--- src/rtl/pipeline_pkg.sv ---
// Shared pipeline definitions: stage FSM states, MIPS register-field positions
// and the default bubble instruction.
package pipeline_pkg;

  typedef enum logic [1:0] {
    ST_EMPTY = 2'd0,
    ST_FULL  = 2'd1,
    ST_SKID  = 2'd2
  } stage_state_e;

  localparam int REG_FIELD_W = 5;

  localparam int RS_MSB = 25;
  localparam int RS_LSB = 21;
  localparam int RT_MSB = 20;
  localparam int RT_LSB = 16;
  localparam int RD_MSB = 15;
  localparam int RD_LSB = 11;

  localparam logic [31:0] NOP_INSTR_DEFAULT = 32'h0000_0000;

endpackage

--- src/rtl/if_id_skid_stage_if.sv ---
// Valid/ready stream carrying one fetched PC and instruction.
// The producer uses the master modport and the consumer uses the slave modport.
interface if_id_skid_stage_if #(
  parameter int NBITS   = 32,
  parameter int PC_BITS = 32
);
  logic               valid;
  logic               ready;
  logic [PC_BITS-1:0] pc;
  logic [NBITS-1:0]   instruction;

  modport master (
    output valid,
    output pc,
    output instruction,
    input  ready
  );

  modport slave (
    input  valid,
    input  pc,
    input  instruction,
    output ready
  );
endinterface

--- src/rtl/if_id_skid_stage.sv ---
// IF/ID pipeline register with a one-entry skid buffer, branch flush, sticky halt
// and a global step enable. Register fields are sliced straight from the output register.
module if_id_skid_stage
  import pipeline_pkg::*;
#(
  parameter int               NBITS     = 32,
  parameter int               PC_BITS   = 32,
  parameter logic [NBITS-1:0] NOP_INSTR = NBITS'(NOP_INSTR_DEFAULT)
) (
  input  logic                   i_clk,
  input  logic                   i_reset,
  input  logic                   i_enable,
  input  logic                   i_flush,
  input  logic                   i_halt,
  if_id_skid_stage_if.slave      fetch,
  if_id_skid_stage_if.master     decode,
  output logic [REG_FIELD_W-1:0] o_rs,
  output logic [REG_FIELD_W-1:0] o_rt,
  output logic [REG_FIELD_W-1:0] o_rd,
  output logic                   o_halted
);

  stage_state_e       state_q, state_d;
  logic [PC_BITS-1:0] out_pc_q, skid_pc_q;
  logic [NBITS-1:0]   out_instr_q, skid_instr_q;
  logic               halted_q;

  logic ready_int, in_fire, out_fire;
  logic load_out, move_skid, clear_out, load_skid, clear_skid, set_halt;

  assign ready_int = i_enable & ~i_reset & ~halted_q & (state_q != ST_SKID);
  assign in_fire   = fetch.valid & ready_int;
  assign out_fire  = (state_q != ST_EMPTY) & decode.ready & i_enable;

  // Flush wins over every other event, including a same-cycle halt or input.
  always_comb begin
    state_d    = state_q;
    load_out   = 1'b0;
    move_skid  = 1'b0;
    clear_out  = 1'b0;
    load_skid  = 1'b0;
    clear_skid = 1'b0;
    set_halt   = 1'b0;
    if (i_enable) begin
      if (i_flush) begin
        state_d    = ST_EMPTY;
        clear_out  = 1'b1;
        clear_skid = 1'b1;
      end else begin
        set_halt = i_halt;
        unique case (state_q)
          ST_EMPTY: begin
            if (in_fire) begin
              state_d  = ST_FULL;
              load_out = 1'b1;
            end
          end
          ST_FULL: begin
            if (in_fire && out_fire) begin
              load_out = 1'b1;
            end else if (in_fire) begin
              state_d   = ST_SKID;
              load_skid = 1'b1;
            end else if (out_fire) begin
              state_d   = ST_EMPTY;
              clear_out = 1'b1;
            end
          end
          ST_SKID: begin
            if (out_fire) begin
              state_d    = ST_FULL;
              move_skid  = 1'b1;
              clear_skid = 1'b1;
            end
          end
          default: state_d = ST_EMPTY;
        endcase
      end
    end
  end

  // Clearing the output register on entry to EMPTY makes the bubble payload automatic.
  always_ff @(posedge i_clk) begin
    if (i_reset) begin
      state_q      <= ST_EMPTY;
      out_pc_q     <= '0;
      out_instr_q  <= NOP_INSTR;
      skid_pc_q    <= '0;
      skid_instr_q <= NOP_INSTR;
      halted_q     <= 1'b0;
    end else begin
      state_q <= state_d;
      if (clear_out) begin
        out_pc_q    <= '0;
        out_instr_q <= NOP_INSTR;
      end else if (load_out) begin
        out_pc_q    <= fetch.pc;
        out_instr_q <= fetch.instruction;
      end else if (move_skid) begin
        out_pc_q    <= skid_pc_q;
        out_instr_q <= skid_instr_q;
      end
      if (clear_skid) begin
        skid_pc_q    <= '0;
        skid_instr_q <= NOP_INSTR;
      end else if (load_skid) begin
        skid_pc_q    <= fetch.pc;
        skid_instr_q <= fetch.instruction;
      end
      if (set_halt) begin
        halted_q <= 1'b1;
      end
    end
  end

  assign fetch.ready        = ready_int;
  assign decode.valid       = (state_q != ST_EMPTY);
  assign decode.pc          = out_pc_q;
  assign decode.instruction = out_instr_q;
  assign o_rs               = out_instr_q[RS_MSB:RS_LSB];
  assign o_rt               = out_instr_q[RT_MSB:RT_LSB];
  assign o_rd               = out_instr_q[RD_MSB:RD_LSB];
  assign o_halted           = halted_q;

endmodule

--- src/flat_wrapper.sv ---
// flat-port wrapper written by rule: the top's interface ports become plain ports
module if_id_skid_stage_flat import pipeline_pkg::*;
#(
  parameter int               NBITS     = 32,
  parameter int               PC_BITS   = 32,
  parameter logic [NBITS-1:0] NOP_INSTR = NBITS'(NOP_INSTR_DEFAULT)
)
  (i_clk, i_reset, i_enable, i_flush, i_halt, o_rs, o_rt, o_rd, o_halted, fetch_valid, fetch_pc, fetch_instruction, fetch_ready, decode_valid, decode_pc, decode_instruction, decode_ready);
  if_id_skid_stage_if #(.NBITS(NBITS), .PC_BITS(PC_BITS)) fetch_i ();
  if_id_skid_stage_if #(.NBITS(NBITS), .PC_BITS(PC_BITS)) decode_i ();
  input  logic i_clk;
  input  logic i_reset;
  input  logic i_enable;
  input  logic i_flush;
  input  logic i_halt;
  output logic [REG_FIELD_W-1:0] o_rs;
  output logic [REG_FIELD_W-1:0] o_rt;
  output logic [REG_FIELD_W-1:0] o_rd;
  output logic o_halted;
  input wire logic [$bits(fetch_i.valid)-1:0] fetch_valid;
  input wire logic [$bits(fetch_i.pc)-1:0] fetch_pc;
  input wire logic [$bits(fetch_i.instruction)-1:0] fetch_instruction;
  output wire logic [$bits(fetch_i.ready)-1:0] fetch_ready;
  output wire logic [$bits(decode_i.valid)-1:0] decode_valid;
  output wire logic [$bits(decode_i.pc)-1:0] decode_pc;
  output wire logic [$bits(decode_i.instruction)-1:0] decode_instruction;
  input wire logic [$bits(decode_i.ready)-1:0] decode_ready;
  assign fetch_i.valid = fetch_valid;
  assign fetch_i.pc = fetch_pc;
  assign fetch_i.instruction = fetch_instruction;
  assign fetch_ready = fetch_i.ready;
  assign decode_valid = decode_i.valid;
  assign decode_pc = decode_i.pc;
  assign decode_instruction = decode_i.instruction;
  assign decode_i.ready = decode_ready;
  if_id_skid_stage #(.NBITS(NBITS), .PC_BITS(PC_BITS), .NOP_INSTR(NOP_INSTR)) u_core (.i_clk(i_clk), .i_reset(i_reset), .i_enable(i_enable), .i_flush(i_flush), .i_halt(i_halt), .fetch(fetch_i), .decode(decode_i), .o_rs(o_rs), .o_rt(o_rt), .o_rd(o_rd), .o_halted(o_halted));
endmodule
--- config.mk ---
export PLATFORM = ihp-sg13g2
export DESIGN_NAME = if_id_skid_stage_flat
export DESIGN_NICKNAME = d
export VERILOG_FILES = /design/src/rtl/pipeline_pkg.sv /design/src/rtl/if_id_skid_stage_if.sv /design/src/rtl/if_id_skid_stage.sv /design/src/flat_wrapper.sv
export SDC_FILE = /design/constraint.sdc
export NUM_CORES = 1
export LEC_CHECK = 0
export BUFFER_PORTS_ARGS = -buffer_cell sg13g2_buf_2
export CAP_MARGIN = 40
export CORE_MARGIN = 30
export CORE_UTILIZATION = 35
export CTS_CLUSTER_DIAMETER = 50
export CTS_CLUSTER_SIZE = 6
export DETAILED_ROUTE_END_ITERATION = 16
export GPL_TIMING_DRIVEN = 0
export PLACE_DENSITY = 0.57
export RECOVER_POWER = 100
export SETUP_SLACK_MARGIN = 0.4
export SYNTH_ARGS = -nofsm -noshare
export SYNTH_HDL_FRONTEND = slang
export SYNTH_SLANG_ARGS = --single-unit
--- constraint.sdc ---
create_clock -name i_clk -period 1.2 [get_ports i_clk]
set_clock_uncertainty 0.15 [all_clocks]
set_input_delay 0.06 -clock i_clk [delete_from_list [all_inputs] [get_ports i_clk]]
set_output_delay 0.06 -clock i_clk [all_outputs]
set_load 0.02 [all_outputs]
# Word-level counts from Yosys, hierarchy flattened
# Cells that the tools add are included.
# totals
mem_bits_ro	0
word_cells	61
latch_bits	0
regBits	131
output_inout_bits	82
in_bits	71
ram_bits	0
mem_count	0
# classes
n_mux	33
magnitude_cmp	0
n_bitwise	8
n_addsub	0
div_mod_pow	0
shifts	0
eq_ne	7
reduce_logical	7
multipliers	0
# ops
op	count
2-to-1 mux 32 bit	4
2-to-1 mux 1 bit	21
2-to-1 mux 2 bit	6
AND 1 bit	6
!= test 3 x 2 -> 1 bit, second input constant	2
one-hot mux 2 bit (3 select lines)	1
AND reduction 5 bit	1
!= test 4 x 2 -> 1 bit, second input constant	1
nonzero test 2 bit	2
OR reduction 2 bit	2
!= test 3 bit, second input constant	1
equality test 2 x 1 -> 1 bit, second input constant	1
equality test 2 bit, second input constant	1
zero test 2 bit	1
!= test 2 bit, second input constant	1
inverter 1 bit	2
one-hot mux 1 bit (2 select lines)	1
logical AND 1 bit	1

# Logic depth before layout (Yosys ltp)
# Gate-level depths: netlist of the first run.
# depth
word_depth	11
ltp_mapped	8
ltp_nobuf	4

# Least setup slack after synthesis of the first run
# Ideal clock, no wire load.
# synth_timing
path_kind	register to register
startpoint	register u_core.halted_q (netlist: u_core.o_halted)
endpoint	register u_core.out_pc_q[25] (netlist: u_core.decode.pc[25])
setup_time_ns	0.138
arrival_time_ns	0.986
required_ns	0.912
stages_incl_launch_ff	8
setup_slack_ns	-0.075
cell_sequence	dfrbpq_1 -> or2_1 -> buf_2 -> nor4_2 -> buf_8 -> buf_8 -> a21oi_1 -> a221oi_1
# synth_via
elab_chain_len	10
elab_cells_between_ends	18
cone_classes	mux (11); bitwise (4); reduce/logical (3)
# synth_rtl
element	line_no	text
start: declaration	if_id_skid_stage.sv:26	logic halted_q;
start signal: assignment	if_id_skid_stage.sv:90	halted_q <= 1'b0;
start signal: assignment	if_id_skid_stage.sv:111	halted_q <= 1'b1;
inverter 1 bit (*)	if_id_skid_stage.sv:31	assign ready_int = i_enable & ~i_reset & ~halted_q & (state_q != ST_SKID);
AND 1 bit (*) (2 in series)	if_id_skid_stage.sv:31	
AND 1 bit (*)	if_id_skid_stage.sv:32	assign in_fire = fetch.valid & ready_int;
logical AND 1 bit / 2-to-1 mux 1 bit (equally long branches)	if_id_skid_stage.sv:59, if_id_skid_stage.sv:61	
2-to-1 mux 1 bit	if_id_skid_stage.sv:59	if (in_fire && out_fire) begin
one-hot mux 1 bit (2 select lines) / 2-to-1 mux 1 bit (equally long branches)	if_id_skid_stage.sv:51	unique case (state_q)
2-to-1 mux 1 bit	if_id_skid_stage.sv:45	if (i_flush) begin
2-to-1 mux 1 bit	if_id_skid_stage.sv:44	if (i_enable) begin
2-to-1 mux 32 bit (tied with other cells)	if_id_skid_stage.sv:96	end else if (load_out) begin
end signal: assignment	if_id_skid_stage.sv:97	out_pc_q <= fetch.pc;
end signal: assignment	if_id_skid_stage.sv:100	out_pc_q <= skid_pc_q;
end: declaration	if_id_skid_stage.sv:24	logic [PC_BITS-1:0] out_pc_q, skid_pc_q;
# Mark *: on every way between the ends. The rest lies on a longest branch, timed or not.
# A chain may end at the register's enable or synchronous reset.

# Final worst setup path of the first run
# layout_timing
startpoint	register u_core.state_q[0]
endpoint	register u_core.out_pc_q[11] (netlist: u_core.decode.pc[11])
# layout_via
elab_chain_len	10
elab_cells_between_ends	27
cone_classes	eq/ne (3); mux (15); bitwise (4); reduce/logical (5)
# layout_rtl
element	line_no	text
start: declaration	if_id_skid_stage.sv:23	stage_state_e state_q, state_d;
start signal: assignment	if_id_skid_stage.sv:92	state_q <= state_d;
nonzero test 2 bit	if_id_skid_stage.sv:33	assign out_fire = (state_q != ST_EMPTY) & decode.ready & i_enable;
AND 1 bit (2 in series)	if_id_skid_stage.sv:33	
2-to-1 mux 1 bit	if_id_skid_stage.sv:64, if_id_skid_stage.sv:70	
2-to-1 mux 1 bit	if_id_skid_stage.sv:61	end else if (in_fire) begin
2-to-1 mux 1 bit	if_id_skid_stage.sv:59	
2-to-1 mux 1 bit	if_id_skid_stage.sv:51	
2-to-1 mux 1 bit	if_id_skid_stage.sv:45	
2-to-1 mux 1 bit	if_id_skid_stage.sv:44	
OR reduction 2 bit (no source line)	n/a	
# Parallel ways exist; a longest one is shown, timed or not.

==> results.sh, run 1 <==
export IMPL_start_util_pct=35.56
export IMPL_metal4WireLength_um=1052
export IMPL_overflow=0
export IMPL_dp_cells=1063
export IMPL_worstPathArrival_ns=1.52
export IMPL_syn_inst=713
export IMPL_nFillCells=1433
export IMPL_fin_cells=1313
export IMPL_setup_violations=131
export IMPL_endpoint_kind="flop"
export IMPL_yosys_warnings=1
export IMPL_post_route_drc_count=0
export IMPL_root_buffer="buf_8"
export IMPL_avgSynthCellArea_um2=16.63
export IMPL_antennaDiodeCount=0
export IMPL_dieHeight_um=244.1
export IMPL_yosysUniqueCellTypes=25
export IMPL_port_buffers=149
export IMPL_synthFlopType="dfrbpq_1"
export IMPL_die_w_um=244.1
export IMPL_rsz0062_at_grt="yes"
export IMPL_post_route_min_period_ns=1.462
export IMPL_cts_buffers=49
export IMPL_dp_hpwl_um=25990
export IMPL_grt_pass1_wl_um=56170
export IMPL_clk_latency_ns=0.37
export IMPL_cts_sinks=131
export IMPL_maxSlewHeadroom_pct=91.38
export IMPL_grt_usage_pct=8.413
export IMPL_fin_area_mm2=0.02352
export IMPL_wl_metal3_um=17010
export IMPL_register_area_mm2=0.006427
export IMPL_drv_fanout=1
export IMPL_fp_row_count=48
export IMPL_hold_path_class="input pin to flop"
export IMPL_violations="negative hold slack, max-fanout violations, negative setup slack"
export IMPL_yosysSeqAreaShare_pct=54.11
export IMPL_core_mm2=0.03336
export IMPL_vdd_drop_max_mv=11.43
export IMPL_syn_to_final_growth_pct=98.29
export IMPL_syn_area_mm2=0.01186
export IMPL_ys_ff_latch=131
export IMPL_fin_setup_tns_ns=-27.19
export IMPL_setup_ws_ns=-0.2615
export IMPL_post_route_period_util_pct=121.8
export IMPL_leakagePower_nw=930.8
export IMPL_die_area_mm2=0.05958
export IMPL_clockBufferDepth=3
export IMPL_nets=1382
export IMPL_vias_per_cell=5.522
export IMPL_worst_slew_pin_slew_ns=0.2161
export IMPL_placed_cell_area_mm2=0.01479
export IMPL_cts_max_level=5
export IMPL_drv_slew=0
export IMPL_grt_pass1_vias=7654
export IMPL_hold_worst_slack_ns=-0.01342
export IMPL_power_per_cell_area_mw_per_mm2=552.2
export IMPL_multi_input_area_mm2=0.004763
export IMPL_vias=7250
export IMPL_finalHoldViolCount=1
export IMPL_ant_nets=0
export IMPL_post_drt_wl_per_cell_um=29.89
export IMPL_max_freq_mhz=684.2
export IMPL_tap_cell_count=0
export IMPL_cap_violations=0
export IMPL_worstPathRequired_ns=1.26
export IMPL_clk_pin_slew_ns=0.02
export IMPL_grt_max_degree=17
export IMPL_ioPinCount=153
export IMPL_antenna_found_initial=0
export IMPL_layout_drive_gt1_share_pct=37.85
export IMPL_drt_iter0_drc=350
export IMPL_dr_pass1_iters=4
export IMPL_gp_congestion=0.5523
export IMPL_wl_metal2_um=21160
export IMPL_start_kind="flop"
export IMPL_drt_wl_total_um=39250
export IMPL_critPathKind="flop to flop"
export IMPL_outcome="finished with violations"
export IMPL_place_ws_ns=-0.8575
export IMPL_path_max_fanout=8
export IMPL_cts_tree="done"
==> state kept, by name (all words and copies together), names as in the netlist <==
register                   cells
u_core.decode.instruction     32
u_core.decode.pc              32
u_core.skid_instr_q           32
u_core.skid_pc_q              32
u_core.state_q                 2
u_core.o_halted                1
==> metrics by stage <==
step / util [%] / total power, mW
floorplan: - / 6.383
CTS: 65.99 / 12.89
finish: 70.51 / 12.99
global placement: 42.79 / 6.639
detailed placement: 44.34 / 6.682
global route: 70.51 / 13.36
==> path summary, 6_finish.rpt <==
path / start / to / slack, ns / cells after the start
worst max-delay path: u_core.state_q[0]$_SDFFE_PP0P_ / u_core.decode.pc[11]$_SDFFE_PP0P_ / -0.26 / 10
worst min-delay path: i_flush / u_core.state_q[0]$_SDFFE_PP0P_ / -0.01 / 3
worst max register to register: u_core.state_q[0]$_SDFFE_PP0P_ / u_core.decode.pc[11]$_SDFFE_PP0P_ / -0.26 / 10
worst min register to register: u_core.skid_instr_q[0]$_SDFFE_PP0P_ / u_core.skid_instr_q[0]$_SDFFE_PP0P_ / 0.15 / 2
==> per-layer routing <==
metal / share of wire, % / up-vias / GRT usage [%]
Metal3: 43 / 163 / 13.60
Metal5: 0.076 / - / 0
Metal1: - / 3698 / -
Metal4: 2.7 / 7 / 0.1550
Metal2: 54 / 3382 / 20.65
==> what timing repair did <==
item,4_1_cts,5_1_grt
gates cloned,0,0
hold buffers,69,1
setup buffers,84,43
setup endpoints to repair,212,213
pin swaps,128,45
resized for setup,514,145
endpoints found under the hold margin,131,2
==> cells by family (layout without fill, tap and decap cells) <==
group	Yosys count	after routing	synth area share [%]
AO/OA/AOI/OAI	265	265	23.33
buffers and inverters	159	629	11.21
flip-flops	131	131	54.11
other	1	131	0.06119
AND/OR/NAND/NOR	157	157	11.29
==> layout by cell type, fill, tap and decap left out, drive strengths merged <==
cell type	netlist	layout
nor4	3	3
and2	1	1
o21ai	67	67
nand2	67	67
or2	2	2
inv	68	71
nand3	64	64
a21o	2	2
dlygate4sd3	0	68
nor2	5	5
dfrbpq	131	131
buf	91	488
nor3	1	1
a21oi	130	130
nand4	2	2
a221oi	65	65
nand3b	3	3
dlygate4sd2	0	2
a22oi	1	1
nor2b	2	2
nand2b	6	6
and3	1	1
tiehi	1	131
==> cells in the mapped netlist, drive strengths merged, types with 2 or more instances <==
| cell | n | area [µm²] |
|---|---|---|
| nor2b | 2 | 18.14 |
| a21oi | 130 | 1179 |
| nand3b | 3 | 38.10 |
| a221oi | 65 | 943.5 |
| inv | 68 | 370.1 |
| nand2b | 6 | 54.43 |
| nor2 | 5 | 36.29 |
| nand2 | 67 | 486.3 |
| a21o | 2 | 25.40 |
| nand3 | 64 | 580.6 |
| buf | 91 | 959.8 |
| nor4 | 3 | 54.43 |
| nand4 | 2 | 21.77 |
| or2 | 2 | 18.14 |
| o21ai | 67 | 607.8 |
| dfrbpq | 131 | 6418 |
==> critical path, stage by stage, from the launching register on <==
cell and delay, ns:
dfrbpq_1 0.16, buf_2 0.08, buf_8 0.08, nand3b_1 0.15, nor2_1 0.09, buf_4 0.12
buf_16 0.10, buf_16 0.08, buf_16 0.07, a21oi_2 0.05, a221oi_1 0.17
==> power by group <==
group	switching [mW]	total, mW	internal, mW
sequential	0.0355	6.04	6.01
combinational	0.513	1.27	0.757
clock	1.71	5.67	3.96
total	2.26	13.0	10.7
==> area by class of cell <==
cell class | instances | area share [%]
timing repair buffer | 417 | 32.26
tie | 131 | 4.043
sequential | 131 | 27.33
multi-input combinational | 422 | 20.25
clock inverter | 3 | 0.06943
inverter | 68 | 1.574
buffer | 91 | 8.054
clock buffer | 50 | 6.426
Power figures use the tool's default switching activity.
==> run 2, diff against run 1 <==
--- a/config.mk
+++ b/config.mk
@@ -5,6 +5,7 @@
 export SDC_FILE = /design/constraint.sdc
 export NUM_CORES = 1
 export LEC_CHECK = 0
+export ABC_AREA = 1
 export BUFFER_PORTS_ARGS = -buffer_cell sg13g2_buf_2
 export CAP_MARGIN = 40
 export CORE_MARGIN = 30
@@ -13,9 +14,10 @@
 export CTS_CLUSTER_SIZE = 6
 export DETAILED_ROUTE_END_ITERATION = 16
 export GPL_TIMING_DRIVEN = 0
-export PLACE_DENSITY = 0.57
+export PLACE_DENSITY = 0.56
 export RECOVER_POWER = 100
 export SETUP_SLACK_MARGIN = 0.4
 export SYNTH_ARGS = -nofsm -noshare
 export SYNTH_HDL_FRONTEND = slang
 export SYNTH_SLANG_ARGS = --single-unit
+export TNS_END_PERCENT = 1
==> run 2 against run 1 <==
  * The flow still finishes with violations (negative hold slack, max-fanout violations, negative setup slack)
  * Count of clock-buffer cells in the layout fell by 1
  * Die area rose by 6.8%
  * Via count fell by 14%
  * Final cell count fell by 5.4%
  * Register-to-register slack barely moved
  * Sequential share of layout area rose by 3.3 points
  * Critical endpoint is now u_core.decode.instruction[27]$_SDFFE_PP0P_
  * First-iteration DRC count fell by 34%
  * Setup slack got worse by 0.011 ns
==> results.sh, run 2 <==
export IMPL_cts_buffers=49
export IMPL_cts_max_level=5
export IMPL_fin_cells=1242
export IMPL_outcome="finished with violations"
export IMPL_final_common_cell="buf_8"
export IMPL_synthFlopType="dfrbpq_1"
export IMPL_ys_ff_latch=131
export IMPL_die_area_mm2=0.06365
export IMPL_nets=1312
export IMPL_regToRegEndpoint="u_core.decode.instruction[27]$_SDFFE_PP0P_"
export IMPL_post_drt_wl_per_cell_um=26.91
export IMPL_tap_cell_count=0
export IMPL_synth_simple_area_share_pct=16.64
export IMPL_placed_cell_area_mm2=0.01567
export IMPL_leakagePower_nw=1180
export IMPL_critPathKind="flop to flop"
export IMPL_yosys_warnings=1
export IMPL_fin_setup_tns_ns=-26.76
export IMPL_core_mm2=0.03629
export IMPL_start_util_pct=35.66
export IMPL_layout_common_cells="buf_8, tiehi, dfrbpq_1"
export IMPL_hold_path_class="input pin to flop"
export IMPL_path_max_fanout=8
export IMPL_reg2regPathDepth=13
export IMPL_path_cells="inv_4, nand2_2, nand3_1, inv_2, nand3_1, nor2_2, buf_16, buf_16, buf_16, buf_8, nor2_2, a21oi_2, nor2_2"
export IMPL_worst_slew_pin_slew_ns=0.1909
export IMPL_yosysSeqAreaShare_pct=49.59
export IMPL_drt_iter0_drc=232
export IMPL_overflow=0
export IMPL_violations="negative hold slack, max-fanout violations, negative setup slack"
export IMPL_grt_usage_pct=6.907
export IMPL_clk_latency_ns=0.37
export IMPL_vias=6207
export IMPL_drt_wl_total_um=33420
export IMPL_fin_area_mm2=0.02098
export IMPL_finalHoldViolCount=2
export IMPL_grt_pass1_wl_um=50180
export IMPL_reg2reg_from="u_core.state_q[0]$_SDFFE_PP0P_"
export IMPL_syn_inst=768
export IMPL_clk_pin_slew_ns=0.02
export IMPL_setup_violations=128
export IMPL_post_route_period_util_pct=122.7
export IMPL_p_total_mw=12.73
export IMPL_synth_xor_area_share_pct=0
export IMPL_fp_row_count=50
export IMPL_hold_depth=6
export IMPL_root_buffer="buf_8"
export IMPL_setup_ws_ns=-0.2726
export IMPL_port_buffers=152
export IMPL_max_freq_mhz=679.1
export IMPL_clockBufferDepth=3
export IMPL_place_ws_ns=-1.227
export IMPL_final_core_util_pct=57.82
export IMPL_synth_compound_area_share_pct=20.85
export IMPL_ant_nets=0
export IMPL_antennaDiodeCount=0
export IMPL_wl_metal3_um=15330
export IMPL_crit_slowest_cell="dfrbpq_2"
export IMPL_synth_common_cells="dfrbpq_1, a21oi_1, nor2_2, nor2_1, inv_1"
export IMPL_start_kind="flop"
export IMPL_grt_pass1_vias=6737
export IMPL_rsz0062_at_grt="yes"
export IMPL_power_per_cell_area_mw_per_mm2=606.5
export IMPL_gp_congestion=0.5436
export IMPL_yosysMostFrequentCell="dfrbpq_1"
export IMPL_dieHeight_um=252.3
export IMPL_worstPathRequired_ns=1.30
export IMPL_nFillCells=1942
export IMPL_vias_per_cell=4.998
export IMPL_maxSlewHeadroom_pct=92.39
export IMPL_yosysUniqueCellTypes=22
export IMPL_hp_start="i_flush"
export IMPL_antenna_found_initial=0
export IMPL_cts_tree="done"
export IMPL_avgSynthCellArea_um2=16.85
export IMPL_ioPinCount=153
export IMPL_drv_slew=0
export IMPL_syn_to_final_growth_pct=62.12
export IMPL_vdd_drop_max_mv=20.75
export IMPL_hold_worst_slack_ns=-0.1205
export IMPL_grt_max_degree=17
export IMPL_layout_drive_gt1_share_pct=41.63
export IMPL_metal4WireLength_um=496
export IMPL_post_route_drc_count=0
export IMPL_post_route_min_period_ns=1.473
export IMPL_rrSetupSlack_ns=-0.27
export IMPL_drv_fanout=1
export IMPL_cp_slowest_stage_delay_ns=0.19
export IMPL_dr_pass1_iters=4
export IMPL_crit_buf_inv=6
export IMPL_wl_metal2_um=17590
export IMPL_die_w_um=252.3
export IMPL_synthTopCellsByArea="dfrbpq_1, nor2_2, a21oi_1, a21oi_2, buf_16"
export IMPL_yosys_area_top_type="dfrbpq_1"
export IMPL_endpoint_kind="flop"
export IMPL_syn_area_mm2=0.01294
export IMPL_dp_cells=1106
export IMPL_worstPathArrival_ns=1.57
export IMPL_synth_top_area_share_pct=49.59
export IMPL_cts_sinks=131
export IMPL_worstHoldEndpoint="u_core.state_q[1]$_SDFFE_PP0P_"
export IMPL_dp_hpwl_um=24740
export IMPL_cap_violations=0
export IMPL_synth_comb_area_leader="compound AO/OA/AOI/OAI gates"
export IMPL_cp_top_family="simple AND/OR/NAND/NOR gates"
export IMPL_synth_mux_area_share_pct=0
## run 2: cell count changes in the layout (fill, tap and decap cells not counted), sizes merged, moves of 3 or more
cell,before,now
inv,71,77
nand2b,6,2
a221oi,65,0
a21oi,130,194
buf,488,344
nor2,5,197
nand3,64,8
nand2,67,19
nand3b,3,0
nor4,3,0
## run 2: routing by layer
metal   global-route usage [%]  vias up  part of all wire, %
Metal5                       0        -                    0
Metal4                 0.09350        0                  1.5
Metal3                   11.57       67                   46
Metal2                   16.46     2720                   53
Metal1                       -     3420                    -
## run 2: cell type report
type / count / area [µm²] / area share (%)
clock inverter: 3 / 16.33 / 0.07783
sequential: 131 / 6423 / 30.61
timing repair buffer: 292 / 5372 / 25.61
inverter: 74 / 417.3 / 1.989
buffer: 72 / 1355 / 6.460
multi-input combinational: 490 / 4942 / 23.56
clock buffer: 49 / 1504 / 7.169
tie: 131 / 950.7 / 4.531
## run 2: timing repair
action | 4_1_cts | 5_1_grt
setup buffers | 13 | 2
pin swaps | 10 | 9
resized for setup | 323 | 45
endpoints found under the hold margin | 131 | 4
hold buffers | 68 | 1
endpoints found under the setup margin | 212 | 212
## run 2: tightest hold or removal path, delay by kind of cell
kind | cells | cell delay (ns)
buffers and inverters | 1 | 0.07
AND/OR/NAND/NOR | 5 | 0.24
## run 2: report_power, final
part           switching [mW]  internal, mW
registers              0.0229          5.99
clock network            1.68          3.95
logic                   0.491         0.588
## run 2: kinds of logic after synthesis
group,Yosys count
compound gates,259
simple gates,231
buf+inv,146
flops,131
other cells,1
## run 2: worst max-delay path by stage
stage | cells past startpoint | slack [ns] | endpoint | start
floorplan | 10 | -0.1 | u_core.decode.pc[25]$_SDFFE_PP0P_ | u_core.o_halted$_SDFFE_PP0P_
CTS | 13 | -0.29 | u_core.decode.instruction[29]$_SDFFE_PP0P_ | u_core.state_q[0]$_SDFFE_PP0P_
finish | 13 | -0.27 | u_core.decode.instruction[27]$_SDFFE_PP0P_ | u_core.state_q[0]$_SDFFE_PP0P_
global route | 13 | -0.38 | u_core.decode.instruction[27]$_SDFFE_PP0P_ | u_core.state_q[0]$_SDFFE_PP0P_
global placement | 11 | -0.22 | u_core.decode.instruction[28]$_SDFFE_PP0P_ | u_core.state_q[0]$_SDFFE_PP0P_
detailed placement | 12 | -1.23 | u_core.decode.pc[6]$_SDFFE_PP0P_ | u_core.state_q[0]$_SDFFE_PP0P_
==> run 3, diff against run 2 <==
--- a/config.mk
+++ b/config.mk
@@ -8,6 +8,7 @@
 export ABC_AREA = 1
 export BUFFER_PORTS_ARGS = -buffer_cell sg13g2_buf_2
 export CAP_MARGIN = 40
+export CORE_ASPECT_RATIO = 1.1
 export CORE_MARGIN = 30
 export CORE_UTILIZATION = 35
 export CTS_CLUSTER_DIAMETER = 50
@@ -15,7 +16,7 @@
 export DETAILED_ROUTE_END_ITERATION = 16
 export GPL_TIMING_DRIVEN = 0
 export PLACE_DENSITY = 0.56
-export RECOVER_POWER = 100
+export RECOVER_POWER = 25
 export SETUP_SLACK_MARGIN = 0.4
 export SYNTH_ARGS = -nofsm -noshare
 export SYNTH_HDL_FRONTEND = slang
==> run 3 against run 2 <==
  * The flow still finishes with violations (negative hold slack, max-fanout violations, negative setup slack)
  * Setup slack lost 0.024 ns
  * Die area is essentially flat
  * Utilization shrank 0.88 points
  * Hold slack gained 0.025 ns
  * First-iteration DRC count grew 11%
  * Cell area shrank 0.57%
  * Sequential cell count is the same
  * Power shrank 0.46%
  * Sequential power is essentially flat
  * Maximum frequency shrank 1.6%
  * Critical endpoint is now u_core.decode.instruction[29]$_SDFFE_PP0P_
  * Largest power group unchanged
==> results.sh, run 3 (synthesized netlist as in run 2, its figures left out) <==
export IMPL_clk_pin_slew_ns=0.03
export IMPL_drv_slew=0
export IMPL_critPathMostFrequentCell="buf_16"
export IMPL_crit_buf_inv=6
export IMPL_cp_slowest_stage_delay_ns=0.19
export IMPL_grt_max_degree=17
export IMPL_start_util_pct=35.32
export IMPL_drv_fanout=1
export IMPL_ant_nets=0
export IMPL_critPathKind="flop to flop"
export IMPL_drt_iter0_drc=257
export IMPL_fin_area_mm2=0.02086
export IMPL_nets=1316
export IMPL_cts_sinks=131
export IMPL_metal4WireLength_um=189
export IMPL_power_frac_clock_pct=44.3
export IMPL_finalHoldViolCount=2
export IMPL_hold_depth=6
export IMPL_layout_common_cells="buf_8, tiehi, a21oi_1"
export IMPL_final_core_util_pct=56.94
export IMPL_wl_metal2_um=18080
export IMPL_setup_violations=129
export IMPL_swShare_pct=17.05
export IMPL_ioPinCount=153
export IMPL_nFillCells=1938
export IMPL_die_w_um=243.3
export IMPL_start_kind="flop"
export IMPL_crit_slowest_cell="dfrbpq_1"
export IMPL_cap_violations=0
export IMPL_post_drt_wl_per_cell_um=26.30
export IMPL_path_cells="nor3_2, nand3_1, inv_2, nand3_1, nor2_2, buf_16, buf_16, buf_4, buf_16, buf_16, a21oi_2, nor2_2"
export IMPL_die_area_mm2=0.06368
export IMPL_worstPathRequired_ns=1.30
export IMPL_seqPwrFrac_pct=47.5
export IMPL_grt_pass1_wl_um=49050
export IMPL_power_internal_mw=10.51
export IMPL_placed_cell_area_mm2=0.01570
export IMPL_worst_path_stages=12
export IMPL_dr_pass1_iters=4
export IMPL_dp_hpwl_um=24400
export IMPL_post_route_period_util_pct=124.7
export IMPL_reg2regPathDepth=12
export IMPL_clk_latency_ns=0.37
export IMPL_max_freq_mhz=668.3
export IMPL_endpoint_kind="flop"
export IMPL_vias=6243
export IMPL_drt_wl_total_um=32770
export IMPL_cts_tree="done"
export IMPL_worst_slew_pin_slew_ns=0.1856
export IMPL_antennaDiodeCount=0
export IMPL_hold_worst_slack_ns=-0.09575
export IMPL_leakagePower_nw=1217
export IMPL_vdd_drop_max_mv=12.18
export IMPL_maxSlewHeadroom_pct=92.60
export IMPL_cp_top_family="buffers and inverters"
export IMPL_port_buffers=152
export IMPL_syn_to_final_growth_pct=61.19
export IMPL_post_route_min_period_ns=1.496
export IMPL_hold_path_class="input pin to flop"
export IMPL_dieHeight_um=261.7
export IMPL_layout_drive_gt1_share_pct=44.86
export IMPL_gp_congestion=0.5145
export IMPL_rsz0062_at_grt="yes"
export IMPL_violations="negative hold slack, max-fanout violations, negative setup slack"
export IMPL_grt_usage_pct=6.881
export IMPL_cts_max_level=5
export IMPL_overflow=0
export IMPL_clockBufferDepth=3
export IMPL_power_per_cell_area_mw_per_mm2=607.2
export IMPL_vias_per_cell=5.010
export IMPL_cts_buffers=49
export IMPL_fp_row_count=53
export IMPL_tap_cell_count=0
export IMPL_p_sw_mw=2.160
export IMPL_root_buffer="buf_8"
export IMPL_outcome="finished with violations"
export IMPL_path_max_fanout=8
export IMPL_grt_pass1_vias=6773
export IMPL_worstPathArrival_ns=1.60
export IMPL_wl_metal3_um=14500
export IMPL_post_route_drc_count=0
export IMPL_antenna_found_initial=0
export IMPL_fin_setup_tns_ns=-29.24
export IMPL_power_frac_comb_pct=8.1
export IMPL_setup_ws_ns=-0.2964
export IMPL_core_mm2=0.03664
run 3: routing by layer:
| layer | share of wire (%) | track usage (%) | vias to the layer above |
|---|---|---|---|
| Metal5 | 0 | 0 | - |
| Metal4 | 0.58 | 0 | 0 |
| Metal3 | 44 | 11.10 | 34 |
| Metal2 | 55 | 16.98 | 2791 |
| Metal1 | - | - | 3418 |
run 3: stage by stage:
step                      total power [mW]  std cells  setup slack, ns
after detailed placement             6.756       1107          -0.9368
after global placement               6.718       1050          -0.2602
after floorplan                      6.473        898         -0.09931
final                                12.67       1246          -0.2964
after CTS                            12.73       1242          -0.3244
after global routing                 13.06       1246          -0.4189
run 3: worst min-delay path, stage by stage:
cell	delay, ns
buf_2	0.08
nor2_2	0.06
nand2_1	0.04
nand3_1	0.08
nand2_1	0.05
nor2b_1	0.03
run 3: layout make-up:
class | count | area (µm²) | share of cell area [%]
clock inverter | 3 | 16.33 | 0.07827
clock buffer | 49 | 1504 | 7.210
sequential | 131 | 6483 | 31.07
tie | 131 | 950.7 | 4.557
inverter | 74 | 417.3 | 2.000
multi-input combinational | 490 | 4879 | 23.39
timing repair buffer | 296 | 5244 | 25.13
buffer | 72 | 1368 | 6.558
run 3: final timing paths:
kind	end	slack, ns	from
worst max-delay path	u_core.decode.instruction[29]$_SDFFE_PP0P_	-0.30	u_core.o_halted$_SDFFE_PP0P_
worst min register to register	u_core.skid_pc_q[11]$_SDFFE_PP0P_	0.13	u_core.skid_pc_q[11]$_SDFFE_PP0P_
worst min-delay path	u_core.state_q[1]$_SDFFE_PP0P_	-0.1	i_flush
worst max register to register	u_core.decode.instruction[29]$_SDFFE_PP0P_	-0.30	u_core.o_halted$_SDFFE_PP0P_
run 3: repair_timing:
| action | CTS | global route |
|---|---|---|
| setup buffers | 15 | 3 |
| resized for setup | 279 | 36 |
| pin swaps | 23 | 2 |
| endpoints found under the setup margin | 212 | 212 |
| hold buffers | 68 | 1 |
| cloned | 0 | 0 |
| endpoints found under the hold margin | 131 | 7 |
run 3: power groups by stage:
stage          Combinational, mW  Clock [mW]  Sequential, mW
2_1_floorplan              0.406           0            6.07
3_3_place_gp               0.664           0            6.05
3_5_place_dp               0.701           0            6.06
4_1_cts                     1.01        5.70            6.02
5_1_grt                     1.12        5.92            6.02
6_report                    1.03        5.61            6.02
